--- src/rtl/pipeline_hazard_ctrl_pkg.sv ---
// Shared types and constants for the pipeline stall/flush controller.
// Holds the FSM encoding, the register-index width and the x0 index.
package pipeline_ctrl_pkg;

  localparam int REG_W = 5;
  localparam logic [REG_W-1:0] X0_IDX = '0;

  typedef enum logic {
    ST_RUN      = 1'b0,
    ST_MEM_WAIT = 1'b1
  } state_e;

  // A load in EX feeding either source of the instruction in ID; x0 never creates a dependency.
  function automatic logic load_use_hit(input logic             mem_read,
                                        input logic [REG_W-1:0] rd,
                                        input logic [REG_W-1:0] rs1,
                                        input logic [REG_W-1:0] rs2);
    return mem_read && (rd != X0_IDX) && ((rd == rs1) || (rd == rs2));
  endfunction

endpackage

--- src/rtl/pipeline_hazard_ctrl.sv ---
// Central stall/flush controller for the 5-stage pipeline: memory freeze,
// branch flush and load-use bubble, in that priority, plus a stall statistic.
module pipeline_hazard_ctrl
  import pipeline_ctrl_pkg::*;
#(
  parameter int MEM_LAT = 2,
  parameter int CNT_W   = 4,
  parameter int STAT_W  = 16
) (
  input  logic              i_clk,
  input  logic              i_rst_n,
  input  logic [REG_W-1:0]  i_id_rs1,
  input  logic [REG_W-1:0]  i_id_rs2,
  input  logic [REG_W-1:0]  i_ex_rd,
  input  logic              i_ex_mem_read,
  input  logic              i_ex_branch_taken,
  input  logic              i_mem_access,
  output logic              o_pc_en,
  output logic              o_ifid_en,
  output logic              o_ifid_clr,
  output logic              o_idex_en,
  output logic              o_idex_clr,
  output logic              o_exmem_en,
  output logic              o_exmem_clr,
  output logic              o_memwb_en,
  output logic              o_memwb_clr,
  output logic              o_busy,
  output logic [STAT_W-1:0] o_stall_cycles
);

  localparam logic [CNT_W-1:0] CNT_LOAD    = CNT_W'(MEM_LAT - 1);
  localparam logic [CNT_W-1:0] CNT_ONE     = CNT_W'(1);
  localparam logic             MULTI_CYCLE = (MEM_LAT > 1);

  state_e            state_q, state_d;
  logic [CNT_W-1:0]  cnt_q, cnt_d;
  logic [STAT_W-1:0] stat_q, stat_d;

  logic freeze;
  logic flush;
  logic bubble;

  // In MEM_WAIT the release cycle (cnt==1) falls through to normal RUN decoding,
  // which deliberately ignores i_mem_access for that one cycle.
  assign freeze = (state_q == ST_MEM_WAIT) ? (cnt_q > CNT_ONE)
                                           : (MULTI_CYCLE && i_mem_access);
  assign flush  = !freeze && i_ex_branch_taken;
  assign bubble = !freeze && !i_ex_branch_taken &&
                  load_use_hit(i_ex_mem_read, i_ex_rd, i_id_rs1, i_id_rs2);

  // Enables stay high on any register being cleared, so clear never meets enable-low
  // except MEM/WB during a freeze.
  assign o_pc_en        = !(freeze || bubble);
  assign o_ifid_en      = !(freeze || bubble);
  assign o_ifid_clr     = flush;
  assign o_idex_en      = !freeze;
  assign o_idex_clr     = flush || bubble;
  assign o_exmem_en     = !freeze;
  assign o_exmem_clr    = 1'b0;
  assign o_memwb_en     = 1'b1;
  assign o_memwb_clr    = freeze;
  assign o_busy         = freeze;
  assign o_stall_cycles = stat_q;

  always_comb begin
    // NOTE: every variable gets a default first so no path leaves it unassigned (no latch).
    state_d = state_q;
    cnt_d   = cnt_q;
    stat_d  = stat_q;

    case (state_q)
      ST_RUN: begin
        if (freeze) begin
          state_d = ST_MEM_WAIT;
          cnt_d   = CNT_LOAD;
        end
      end
      ST_MEM_WAIT: begin
        if (freeze) begin
          cnt_d = cnt_q - CNT_ONE;
        end else begin
          state_d = ST_RUN;
          cnt_d   = '0;
        end
      end
      default: begin
        state_d = ST_RUN;
        cnt_d   = '0;
      end
    endcase

    if ((freeze || flush || bubble) && (stat_q != '1)) begin
      stat_d = stat_q + STAT_W'(1);
    end
  end

  always_ff @(posedge i_clk or negedge i_rst_n) begin
    if (!i_rst_n) begin
      state_q <= ST_RUN;
      cnt_q   <= '0;
      stat_q  <= '0;
    end else begin
      // NOTE: non-blocking assignments so all state updates see pre-edge values.
      state_q <= state_d;
      cnt_q   <= cnt_d;
      stat_q  <= stat_d;
    end
  end

endmodule

--- config.mk ---
export PLATFORM = asap7
export DESIGN_NAME = pipeline_hazard_ctrl
export DESIGN_NICKNAME = d
export VERILOG_FILES = /design/src/rtl/pipeline_hazard_ctrl_pkg.sv /design/src/rtl/pipeline_hazard_ctrl.sv
export SDC_FILE = /design/constraint.sdc
export NUM_CORES = 1
export LEC_CHECK = 0
export ABC_AREA = 0
export BUFFER_PORTS_ARGS = -buffer_cell BUFx2_ASAP7_75t_R
export CORE_UTILIZATION = 54
export CORNER = TC
export CTS_BUF_LIST = BUFx8_ASAP7_75t_R
export CTS_CLUSTER_DIAMETER = 5
export DETAILED_ROUTE_END_ITERATION = 12
export PLACE_DENSITY = 0.94
export SYNTH_ARGS = -nofsm -noshare
export SYNTH_HDL_FRONTEND = slang
export SYNTH_SLANG_ARGS = --single-unit
--- constraint.sdc ---
# times in ps, capacitances in fF
create_clock -name i_clk -period 355 [get_ports i_clk]
set_input_delay 17.75 -clock i_clk [delete_from_list [all_inputs] [get_ports i_clk]]
set_output_delay 17.75 -clock i_clk [all_outputs]
set_load 10 [all_outputs]
Word level (Yosys, flattened, before mapping):

Cells that the tools add are included.

* register bits: 21
* bits of input ports: 20
* output and inout bits: 26

* $add $sub $neg: 2
* order comparisons: 1
* eq/ne operators: 4
* muxes and demuxes: 5
* bitwise operators: 1
* reduce and logical (&&, ||, !) cells: 15

Operators by type and width (number)
* 16-bit by 1-bit adder with 16-bit output, second input constant: 1
* 16-bit != test, second input constant: 1
* 5-bit == test: 2
* 4-bit two-way mux: 2
* 4-bit case mux with 2 select lines: 1
* 1-bit logical AND: 6
* 1-bit logical OR: 5
* 5-bit nonzero test: 1
* 4-bit by 1-bit > comparator with 1-bit output, second input constant: 1
* 4-bit by 1-bit subtractor with 4-bit output, second input constant: 1
* 1-bit zero test: 3
* 1-bit two-way mux: 2
* 2-bit != test, second input constant: 1
* 1-bit NOT: 1

Depth between registers and ports, before layout:

Gate-level depths: netlist (run 1).

* word-level depth: 7
* depth in mapped cells: 7
* depth with buffers taken out: 5

Least setup slack after synthesis (run 1):

Ideal clock, no wire load.

* kind: reg2out
* start: register cnt_q[1]
* end: output port o_memwb_clr
* arrival time: 312.8 ps
* path slack: 24.5 ps
* cell stages (with the launch flop): 7
* path buffers: 2
* cell sequence: DFFASRHQNx1 BUFx2 NAND3x1 OR2x2 NAND2x1 INVx1 BUFx2

* cells in the longest elaborated chain, start to end: 2

Ends and longest elaborated chain
* start: declaration: line pipeline_hazard_ctrl.sv:36 `logic [CNT_W-1:0] cnt_q, cnt_d;`
* start signal: assignment: line pipeline_hazard_ctrl.sv:105 `cnt_q <= cnt_d;`
* 4-bit by 1-bit > comparator with 1-bit output: line pipeline_hazard_ctrl.sv:45 `assign freeze = (state_q == ST_MEM_WAIT) ? (cnt_q > CNT_ONE)`
* 1-bit two-way mux: line pipeline_hazard_ctrl.sv:45
* end: declaration: line pipeline_hazard_ctrl.sv:26 `output logic o_memwb_clr,`

Every way passes these cells.

Worst setup path after layout (run 1):

* start: register cnt_q[2]
* end: output port o_idex_clr

* cells in the longest elaborated chain, start to end: 6
* elaborated cells between the ends (all ways): 7
* classes of those cells: order compare: 1; mux: 1; reduce/logical: 5

Ends and longest elaborated chain
* 4-bit by 1-bit > comparator with 1-bit output (*): line pipeline_hazard_ctrl.sv:45
* 1-bit two-way mux (*): line pipeline_hazard_ctrl.sv:45
* 1-bit zero test (*): line pipeline_hazard_ctrl.sv:47, pipeline_hazard_ctrl.sv:48
* 1-bit logical AND (2 in a row): line pipeline_hazard_ctrl.sv:48 `assign bubble = !freeze && !i_ex_branch_taken &&`
* 1-bit logical OR (*): line pipeline_hazard_ctrl.sv:57 `assign o_idex_clr = flush || bubble;`
* end: declaration: line pipeline_hazard_ctrl.sv:22 `output logic o_idex_clr,`

Every way passes the cells marked *; elsewhere a longest branch is shown, timed or not.

==> results of run 1 <==
==> registers in the layout, indices dropped and copies added (netlist names) <==
signal          flops
cnt_q               4
state_q             1
o_stall_cycles     16
==> routing by layer <==
metal,global-route usage (%),vias up
M1,-,583
M2,15.2,801
M3,14.9,114
M4,2.54,26
M5,2.66,0
M6,0,0
M7,0,-
==> layout by cell type, fill, tap and decap left out, types with 2 or more instances in the layout <==
| cell | instances |
|---|---|
| AND2x2 | 2 |
| AND3x1 | 3 |
| AO21x1 | 12 |
| AOI21x1 | 7 |
| AOI22x1 | 3 |
| BUFx2 | 44 |
| BUFx8 | 3 |
| DFFASRHQNx1 | 21 |
| INVx1 | 25 |
| NAND2x1 | 6 |
| NOR2x1 | 3 |
| OA211x2 | 7 |
| OA21x2 | 5 |
| OAI21x1 | 3 |
| OR2x2 | 5 |
| OR3x1 | 7 |
| OR4x2 | 2 |
| OR5x1 | 4 |
| TIEHIx1 | 22 |
| XNOR2x1 | 7 |
| XNOR2x2 | 2 |
| XOR2x2 | 10 |
==> kinds of logic after synthesis <==
group / after synthesis / share of synthesized area [%]
compound gates: 38 / 19.9
simple gates: 36 / 17.0
buf+inv: 33 / 8.65
flops: 21 / 38.7
xor+xnor: 19 / 15.3
other cells: 2 / 0.425
==> through the flow <==
stage | power [mW] | hold slack (ps) | instances | area [sq um]
finish | 0.303 | -1.13 | 254 | 25.9
global route | 0.312 | 1.71 | 254 | 25.9
detailed placement | 0.254 | 34.6 | 249 | 25.3
floorplan | 0.233 | -3.41 | 170 | 21.5
global placement | 0.252 | 34.5 | 249 | 25.3
CTS | 0.304 | 0.739 | 254 | 25.9
==> power by group <==
group / switching (mW) / internal (mW) / total, mW / leakage (nW)
logic: 0.111 / 0.0551 / 0.166 / 18.1
clock network: 0.0217 / 0.0293 / 0.0510 / 0.742
registers: 0.0153 / 0.0708 / 0.0861 / 4.15
total: 0.148 / 0.155 / 0.303 / 23.0
==> cell type report <==
type / count / area share [%]
inverters: 24 / 4.05
clock inverters: 1 / 0.169
clock buffers: 3 / 2.03
flip-flops and latches: 21 / 30.7
multi-input cells: 93 / 41.5
tie cells: 23 / 3.88
well taps: 44 / 4.95
repair buffers: 45 / 12.7
==> worst paths after layout <==
kind                                                  endpoint  cells after the start  slack, ps
worst min register to register  o_stall_cycles[15]$_DFFE_PN0P_                      1         59
worst min-delay path             o_stall_cycles[1]$_DFFE_PN0P_                      2         -1
max in group asynchronous        o_stall_cycles[7]$_DFFE_PN0P_                      2        334
min in group i_clk                        cnt_q[1]$_DFFE_PN0P_                      3          2
worst max-delay path                                o_idex_clr                      6         40
worst max register to register   o_stall_cycles[5]$_DFFE_PN0P_                      5         48
==> worst max-delay path: stages, from the launching register on <==
cell and delay [ps]:
DFFASRHQNx1 81, NAND3x1 35, OR2x2 30, NAND2x1 19, AND2x2 28, AO21x1 22
BUFx2 36
==> flow_metrics.env, run 1 <==
export IMPL_gp_congestion=0.502
export IMPL_fillers=200
export IMPL_synth_area_leaders="DFFASRHQNx1 (39%), XOR2x2 (7.8%), XNOR2x1 (6.0%), AO21x1 (5.1%), INVx1 (5.1%)"
export IMPL_start_util_pct=56.8
export IMPL_synthFlopType="DFFASRHQNx1"
export IMPL_drcViolationCount=0
export IMPL_dr_wl_m3_um=188
export IMPL_yosysMostFrequentCell="INVx1"
export IMPL_fin_nets=231
export IMPL_cp_required_ps=337
export IMPL_timing_hold_ws_ps=-1.13
export IMPL_slew_headroom_pct=70.9
export IMPL_violations="negative hold slack"
export IMPL_diodes=0
export IMPL_drtIter0Drc=62
export IMPL_highest_layer="M5"
export IMPL_dr_wl_m4_um=43
export IMPL_end_kind="output port"
export IMPL_drt_pre_antenna_iters=4
export IMPL_die_h_um=8.17
export IMPL_core_sq_um=36.2
export IMPL_grt_max_degree=22
export IMPL_cts_hold_buf=1
export IMPL_clk_latency_ps=45
export IMPL_grt_pass1_wl_um=637
export IMPL_cts_inserted_buffers=3
export IMPL_maxCapViolCount=0
export IMPL_cts_buffer_depth=2
export IMPL_seq_area_sq_um=7.96
export IMPL_synthCells=149
export IMPL_crit_fanout=5
export IMPL_worst_slack_ps=40.1
export IMPL_die_area_sq_um=66.8
export IMPL_period_minus_slack_ps=315
export IMPL_fin_worst_skew_ps=1.75
export IMPL_clock_sinks=21
export IMPL_ys_top_cells_by_count="INVx1 (24), DFFASRHQNx1 (21), AO21x1 (12), XOR2x2 (10), BUFx2 (8)"
export IMPL_htree_num_levels=1
export IMPL_postRouteAntennaNets=0
export IMPL_final_layout_size_suffix_gt1_share_pct=39.0
export IMPL_cts_resized=0
export IMPL_grt_use_total_pct=7.22
export IMPL_area_growth_pct=25.9
export IMPL_crit_path_start_kind="register"
export IMPL_die_x_um=8.17
export IMPL_cts_setup_buffers=0
export IMPL_ios=46
export IMPL_power_density_mw_per_mm2=11700
export IMPL_cp_startpoint="cnt_q[2]$_DFFE_PN0P_"
export IMPL_fin_tns_setup_ps=0
export IMPL_cts_root_buf="BUFx8"
export IMPL_timing_fmax_ghz=3.18
export IMPL_io_buffers=43
export IMPL_final_core_util_pct=71.5
export IMPL_synth_area_sq_um=20.6
export IMPL_fin_crit_sh_pct=88.7
export IMPL_yosys_area_top_type="DFFASRHQNx1"
export IMPL_avgViaCountPerCell=6.00
export IMPL_ir_drop_mv=3.67
export IMPL_finalHoldViolations=2
export IMPL_grt_overflow=0
export IMPL_crit_arrival_ps=297
export IMPL_grt_setup_unrepaired="false"
export IMPL_ys_seq_area_share_pct=38.7
export IMPL_hold_path_class="in -> async"
export IMPL_syn_avg_cell_area_sq_um=0.138
export IMPL_fp_row_count=22
export IMPL_outcome="finished with violations"
export IMPL_wl_um=367
export IMPL_routedWlPerCell_um=1.44
export IMPL_yosysWarnings=1
export IMPL_async_flop_share_pct=100
export IMPL_final_max_slew_viol_count=0
export IMPL_first_global_vias=1477
export IMPL_setup_viol=0
export IMPL_clkTransAtPathRegs_ps=15
export IMPL_pre_cts_slack_ps=46.9
export IMPL_num_vias=1524
export IMPL_m2_length_um=116
export IMPL_regToRegStartpoint="o_stall_cycles[0]$_DFFE_PN0P_"
export IMPL_ys_ff_latch=21
export IMPL_multi_input_area_sq_um=10.7
export IMPL_dp_hpwl_um=311
export IMPL_p_leak_nw=23.0
export IMPL_worstMarginPinSlew_ps=93.2
export IMPL_cts_tree="built"
export IMPL_ys_types=28
export IMPL_yosysTopAreaCellShare_pct=38.7
export IMPL_path_class="reg -> out"
Power figures use the tool's default switching activity.
==> run 2, diff against run 1 <==
--- a/config.mk
+++ b/config.mk
@@ -12,7 +12,7 @@
 export CTS_BUF_LIST = BUFx8_ASAP7_75t_R
 export CTS_CLUSTER_DIAMETER = 5
 export DETAILED_ROUTE_END_ITERATION = 12
-export PLACE_DENSITY = 0.94
+export PLACE_DENSITY = 0.8
 export SYNTH_ARGS = -nofsm -noshare
 export SYNTH_HDL_FRONTEND = slang
 export SYNTH_SLANG_ARGS = --single-unit
==> run 2 against run 1 <==
  * First-iteration DRC count is 71% lower
  * Critical path depth unchanged
  * Sequential share of layout area is the same
  * The run still ends with negative hold slack unresolved
  * Register-to-register slack better by 3 ps
  * Clock skew grew 0.36 ps
  * Highest routed layer unchanged
  * Utilization unchanged
  * Sequential power barely moved
  * Combinational power barely moved
  * Largest power group unchanged
  * Total power increased by 0.12%
==> flow_metrics.env, run 2 (synthesis gave the netlist of run 1 again) <==
export IMPL_critPathMaxStageDelay_ps=83
export IMPL_fin_worst_skew_ps=2.11
export IMPL_fillers=188
export IMPL_die_area_sq_um=66.8
export IMPL_fp_row_count=22
export IMPL_drtIter0Drc=18
export IMPL_start_util_pct=56.8
export IMPL_die_h_um=8.17
export IMPL_drt_pre_antenna_iters=2
export IMPL_p_leak_nw=23.0
export IMPL_grt_use_total_pct=7.29
export IMPL_timing_fmax_ghz=3.18
export IMPL_grt_pass1_wl_um=636
export IMPL_core_sq_um=36.2
export IMPL_cp_required_ps=337
export IMPL_layout_commonest_cell="BUFx2"
export IMPL_fin_tns_setup_ps=0
export IMPL_period_minus_slack_ps=315
export IMPL_htree_num_levels=1
export IMPL_clk_latency_ps=45
export IMPL_end_kind="output port"
export IMPL_cts_resized=0
export IMPL_routedWlPerCell_um=1.50
export IMPL_grt_max_degree=22
export IMPL_path_buf_inv=1
export IMPL_dp_hpwl_um=316
export IMPL_grt_setup_unrepaired="false"
export IMPL_r2r_setup_slack_ps=51
export IMPL_path_delay_family="simple AND/OR/NAND/NOR gates"
export IMPL_outcome="finished with violations"
export IMPL_path_cells="NAND3x1 > OR2x2 > NAND2x1 > AND2x2 > AO21x1 > BUFx2"
export IMPL_cts_root_buf="BUFx8"
export IMPL_gp_congestion=0.511
export IMPL_cts_buffer_depth=2
export IMPL_grt_overflow=0
export IMPL_worstMarginPinSlew_ps=96.1
export IMPL_first_global_vias=1456
export IMPL_fin_nets=231
export IMPL_diodes=0
export IMPL_path_class="reg -> out"
export IMPL_power_total_mw=0.304
export IMPL_hold_path_class="in -> async"
export IMPL_postRouteAntennaNets=0
export IMPL_violations="negative hold slack"
export IMPL_area_growth_pct=25.9
export IMPL_cpMaxStageDelayCell="DFFASRHQNx1"
export IMPL_slew_headroom_pct=70.0
export IMPL_setup_viol=0
export IMPL_cts_tree="built"
export IMPL_final_max_slew_viol_count=0
export IMPL_crit_arrival_ps=297
export IMPL_maxCapViolCount=0
export IMPL_die_x_um=8.17
export IMPL_final_layout_size_suffix_gt1_share_pct=39.0
export IMPL_largest_reg_flops=16
export IMPL_avgViaCountPerCell=5.89
export IMPL_clock_sinks=21
export IMPL_num_vias=1497
export IMPL_final_cell_mix="BUFx2 (44), INVx1 (25), TIEHIx1 (22), DFFASRHQNx1 (21), AO21x1 (12)"
export IMPL_cts_inserted_buffers=3
export IMPL_wl_um=380
export IMPL_power_density_mw_per_mm2=11700
export IMPL_io_buffers=43
export IMPL_crit_path_start_kind="register"
export IMPL_ios=46
export IMPL_clkTransAtPathRegs_ps=16
export IMPL_timing_hold_ws_ps=-0.487
export IMPL_drcViolationCount=0
export IMPL_fin_crit_sh_pct=88.7
export IMPL_finalHoldViolations=1
export IMPL_ir_drop_mv=3.67
export IMPL_crit_fanout=6
[run 2: cell counts in the layout (fill, tap and decap cells not counted)]
Identical to the previous run, type by type.
[run 2: final timing paths]
check,start,endpoint,cells past startpoint
worst max-delay path,cnt_q[1]$_DFFE_PN0P_,o_idex_clr,6
worst min-delay path,i_rst_n,cnt_q[2]$_DFFE_PN0P_,2
worst max register to register,o_stall_cycles[3]$_DFFE_PN0P_,o_stall_cycles[6]$_DFFE_PN0P_,5
worst min register to register,o_stall_cycles[15]$_DFFE_PN0P_,o_stall_cycles[15]$_DFFE_PN0P_,1
max in group asynchronous,i_rst_n,o_stall_cycles[6]$_DFFE_PN0P_,2
min in group i_clk,i_mem_access,cnt_q[2]$_DFFE_PN0P_,3
[run 2: layout make-up]
cell class	count	area (sq um)	area share [%]
clock buffers	3	0.525	2.03
clock inverters	1	0.0437	0.169
inverters	24	1.05	4.05
multi-input cells	93	10.7	41.5
flip-flops and latches	21	7.96	30.7
well taps	44	1.28	4.95
tie cells	23	1.01	3.88
repair buffers	45	3.30	12.7
[run 2: metal layers]
metal  vias to the layer above  wire [um]  GRT usage, %
M7                           -          0             0
M6                           0          0             0
M5                           0         17          2.99
M4                          20         37          2.66
M3                          98        192          15.2
M2                         798        132          14.9
M1                         581          -             -
[run 2: power breakdown]
part	switching [mW]	total [mW]	leakage [nW]	internal (mW)
combinational	0.111	0.167	18.1	0.0551
clock	0.0219	0.0512	0.742	0.0293
sequential	0.0152	0.0860	4.15	0.0708
[run 2: through the flow]
stage | instance area (sq um) | util [%] | instances | setup slack [ps] | hold slack [ps]
after floorplan | 21.5 | - | 170 | 24.5 | -3.41
after global placement | 25.3 | 69.7 | 249 | 52.7 | 34.0
after detailed placement | 25.3 | 69.7 | 249 | 47.1 | 34.7
after CTS | 25.9 | 71.5 | 254 | 40.8 | 1.40
after global routing | 25.9 | 71.5 | 254 | 31.7 | 1.80
final | 25.9 | 71.5 | 254 | 40.3 | -0.487
[run 2: repair_timing]
action                                 in CTS  in global routing
hold buffers                                1                  0
endpoints found under the hold margin      21                  0
setup buffers                               0                  0
==> run 3, diff against run 2 <==
--- a/config.mk
+++ b/config.mk
@@ -7,12 +7,13 @@
 export LEC_CHECK = 0
 export ABC_AREA = 0
 export BUFFER_PORTS_ARGS = -buffer_cell BUFx2_ASAP7_75t_R
-export CORE_UTILIZATION = 54
+export CORE_UTILIZATION = 29
 export CORNER = TC
 export CTS_BUF_LIST = BUFx8_ASAP7_75t_R
 export CTS_CLUSTER_DIAMETER = 5
 export DETAILED_ROUTE_END_ITERATION = 12
-export PLACE_DENSITY = 0.8
+export HOLD_SLACK_MARGIN = 2.0
+export PLACE_DENSITY = 0.48
 export SYNTH_ARGS = -nofsm -noshare
 export SYNTH_HDL_FRONTEND = slang
 export SYNTH_SLANG_ARGS = --single-unit
==> run 3 against run 2 <==
  * Die area increased by 63%
  * Sequential share of layout area decreased by 0.79 points
  * Largest cell class unchanged
  * Final cell count increased by 7.5%
  * The flow now finishes without violations
  * Clock skew decreased by 0.12 ps
  * Total power increased by 0.12%
  * Clock power increased by 1%
  * Critical path depth unchanged
  * Via count decreased by 1.9%
  * Setup slack improved by 0.31 ps
  * Largest power group unchanged
  * Maximum frequency about the same
  * Sequential cell count unchanged
==> flow_metrics.env, run 3 (synthesis gave the netlist of run 1 again) <==
export IMPL_r2r_setup_slack_ps=50
export IMPL_worst_r2r_cell_count=5
export IMPL_power_density_mw_per_mm2=11400
export IMPL_fillers=373
export IMPL_core_sq_um=67.8
export IMPL_final_core_util_pct=39.2
export IMPL_fin_worst_skew_ps=2.00
export IMPL_path_cells="NAND3x1 > OR2x2 > NAND2x1 > AND2x2 > AO21x1 > BUFx2"
export IMPL_p_int_mw=0.156
export IMPL_cts_resized=0
export IMPL_drtIter0Drc=36
export IMPL_first_global_vias=1449
export IMPL_grt_max_degree=20
export IMPL_dp_hpwl_um=324
export IMPL_maxCapViolCount=0
export IMPL_setup_viol=0
export IMPL_start_util_pct=30.3
export IMPL_place_area_sq_um=25.7
export IMPL_fin_nets=234
export IMPL_final_layout_size_suffix_gt1_share_pct=39.9
export IMPL_highest_layer="M5"
export IMPL_multi_input_area_sq_um=10.7
export IMPL_cpMaxStageDelayCell="DFFASRHQNx1"
export IMPL_fin_tns_setup_ps=0
export IMPL_power_total_mw=0.304
export IMPL_r2r_end="o_stall_cycles[5]$_DFFE_PN0P_"
export IMPL_routedWlPerCell_um=1.48
export IMPL_fin_crit_sh_pct=88.6
export IMPL_wl_um=403
export IMPL_p_leak_nw=23.2
export IMPL_drcViolationCount=0
export IMPL_timing_fmax_ghz=3.18
export IMPL_fin_cells=273
export IMPL_period_minus_slack_ps=314
export IMPL_critPathMaxStageDelay_ps=82
export IMPL_clock_sinks=21
export IMPL_htree_num_levels=1
export IMPL_clockPowerShare_pct=17.1
export IMPL_cts_buffer_depth=2
export IMPL_placedCellCount=265
export IMPL_grt_pass1_wl_um=663
export IMPL_pre_cts_slack_ps=46.0
export IMPL_final_cell_mix="BUFx2 (47), INVx1 (25), TIEHIx1 (22), DFFASRHQNx1 (21), AO21x1 (12)"
export IMPL_postRouteAntennaNets=0
export IMPL_worstSetupEndpoint="o_idex_clr"
export IMPL_crit_fanout=5
export IMPL_grt_overflow=0
export IMPL_drt_pre_antenna_iters=3
export IMPL_worstMarginPinSlew_ps=86.9
export IMPL_dr_wl_m4_um=36
export IMPL_num_vias=1468
export IMPL_die_area_sq_um=109
export IMPL_area_growth_pct=29.3
export IMPL_seq_power_share_pct=28.2
export IMPL_diodes=0
export IMPL_hold_path_class="in -> async"
export IMPL_p_comb_share_pct=54.7
export IMPL_largest_reg_flops=16
export IMPL_final_area_sq_um=26.6
export IMPL_clk_latency_ps=45
export IMPL_crit_arrival_ps=297
export IMPL_finalHoldViolations=0
export IMPL_path_class="reg -> out"
export IMPL_final_max_slew_viol_count=0
export IMPL_grt_use_total_pct=4.70
export IMPL_clkTransAtPathRegs_ps=16
export IMPL_cts_tree="built"
export IMPL_cts_inserted_buffers=3
export IMPL_regToRegStartpoint="o_stall_cycles[1]$_DFFE_PN0P_"
export IMPL_slew_headroom_pct=72.9
export IMPL_dr_wl_m3_um=180
export IMPL_p_sw_mw=0.149
export IMPL_worst_slack_ps=40.6
export IMPL_gp_congestion=0.528
export IMPL_fp_row_count=30
export IMPL_crit_path_start_kind="register"
export IMPL_cts_root_buf="BUFx8"
export IMPL_cp_required_ps=337
export IMPL_cp_startpoint="cnt_q[2]$_DFFE_PN0P_"
export IMPL_switching_share_pct=48.8
export IMPL_end_kind="output port"
export IMPL_m2_length_um=168
export IMPL_avgViaCountPerCell=5.38
export IMPL_timing_hold_ws_ps=12.7
export IMPL_layout_commonest_cell="BUFx2"
export IMPL_outcome="finished clean"
export IMPL_ir_drop_mv=4.63
export IMPL_die_x_um=10.4
export IMPL_grt_setup_unrepaired="false"
export IMPL_io_buffers=43
export IMPL_seq_area_sq_um=7.96
export IMPL_die_h_um=10.4
export IMPL_ios=46
[run 3: how the worst min path moves through the flow]
stage	endpoint	slack (ps)	cells after the start
final	cnt_q[3]$_DFFE_PN0P_	13	3
after global routing	cnt_q[1]$_DFFE_PN0P_	16	4
after CTS	cnt_q[1]$_DFFE_PN0P_	15	4
after detailed placement	cnt_q[2]$_DFFE_PN0P_	36	1
after global placement	cnt_q[1]$_DFFE_PN0P_	36	1
after floorplan	cnt_q[0]$_DFFE_PN0P_	-3	0
[run 3: power groups by stage]
stage,clock (mW),sequential [mW],combinational [mW]
after floorplan,0,0.0791,0.154
after global placement,0,0.0877,0.167
after detailed placement,0,0.0874,0.166
after CTS,0.0531,0.0859,0.168
after global routing,0.0553,0.0870,0.172
final,0.0519,0.0858,0.166
[run 3: area by class of cell]
cell class	instances	share of cell area, %
clock inverters	1	0.164
flip-flops and latches	21	29.9
inverters	24	3.95
well taps	60	6.58
tie cells	23	3.78
multi-input cells	93	40.4
clock buffers	3	1.97
repair buffers	48	13.2
[run 3: per-layer routing]
layer	global-route usage, %	up-vias
M1	-	591
M6	0	0
M4	2.14	19
M3	8.89	72
M2	10.1	786
M5	2.00	0
M7	0	-
[run 3: critical path: cells and delay by family (launching register included)]
kind                   cells  cell delay [ps]
buffers and inverters      1               35
AND/OR/NAND/NOR            4              111
flip-flops                 1               82
AO/OA/AOI/OAI              1               21
[run 3: repair_timing]
item                                   in CTS  in global routing
setup buffers                               0                  0
endpoints found under the hold margin      23                  0
hold buffers                                4                  0
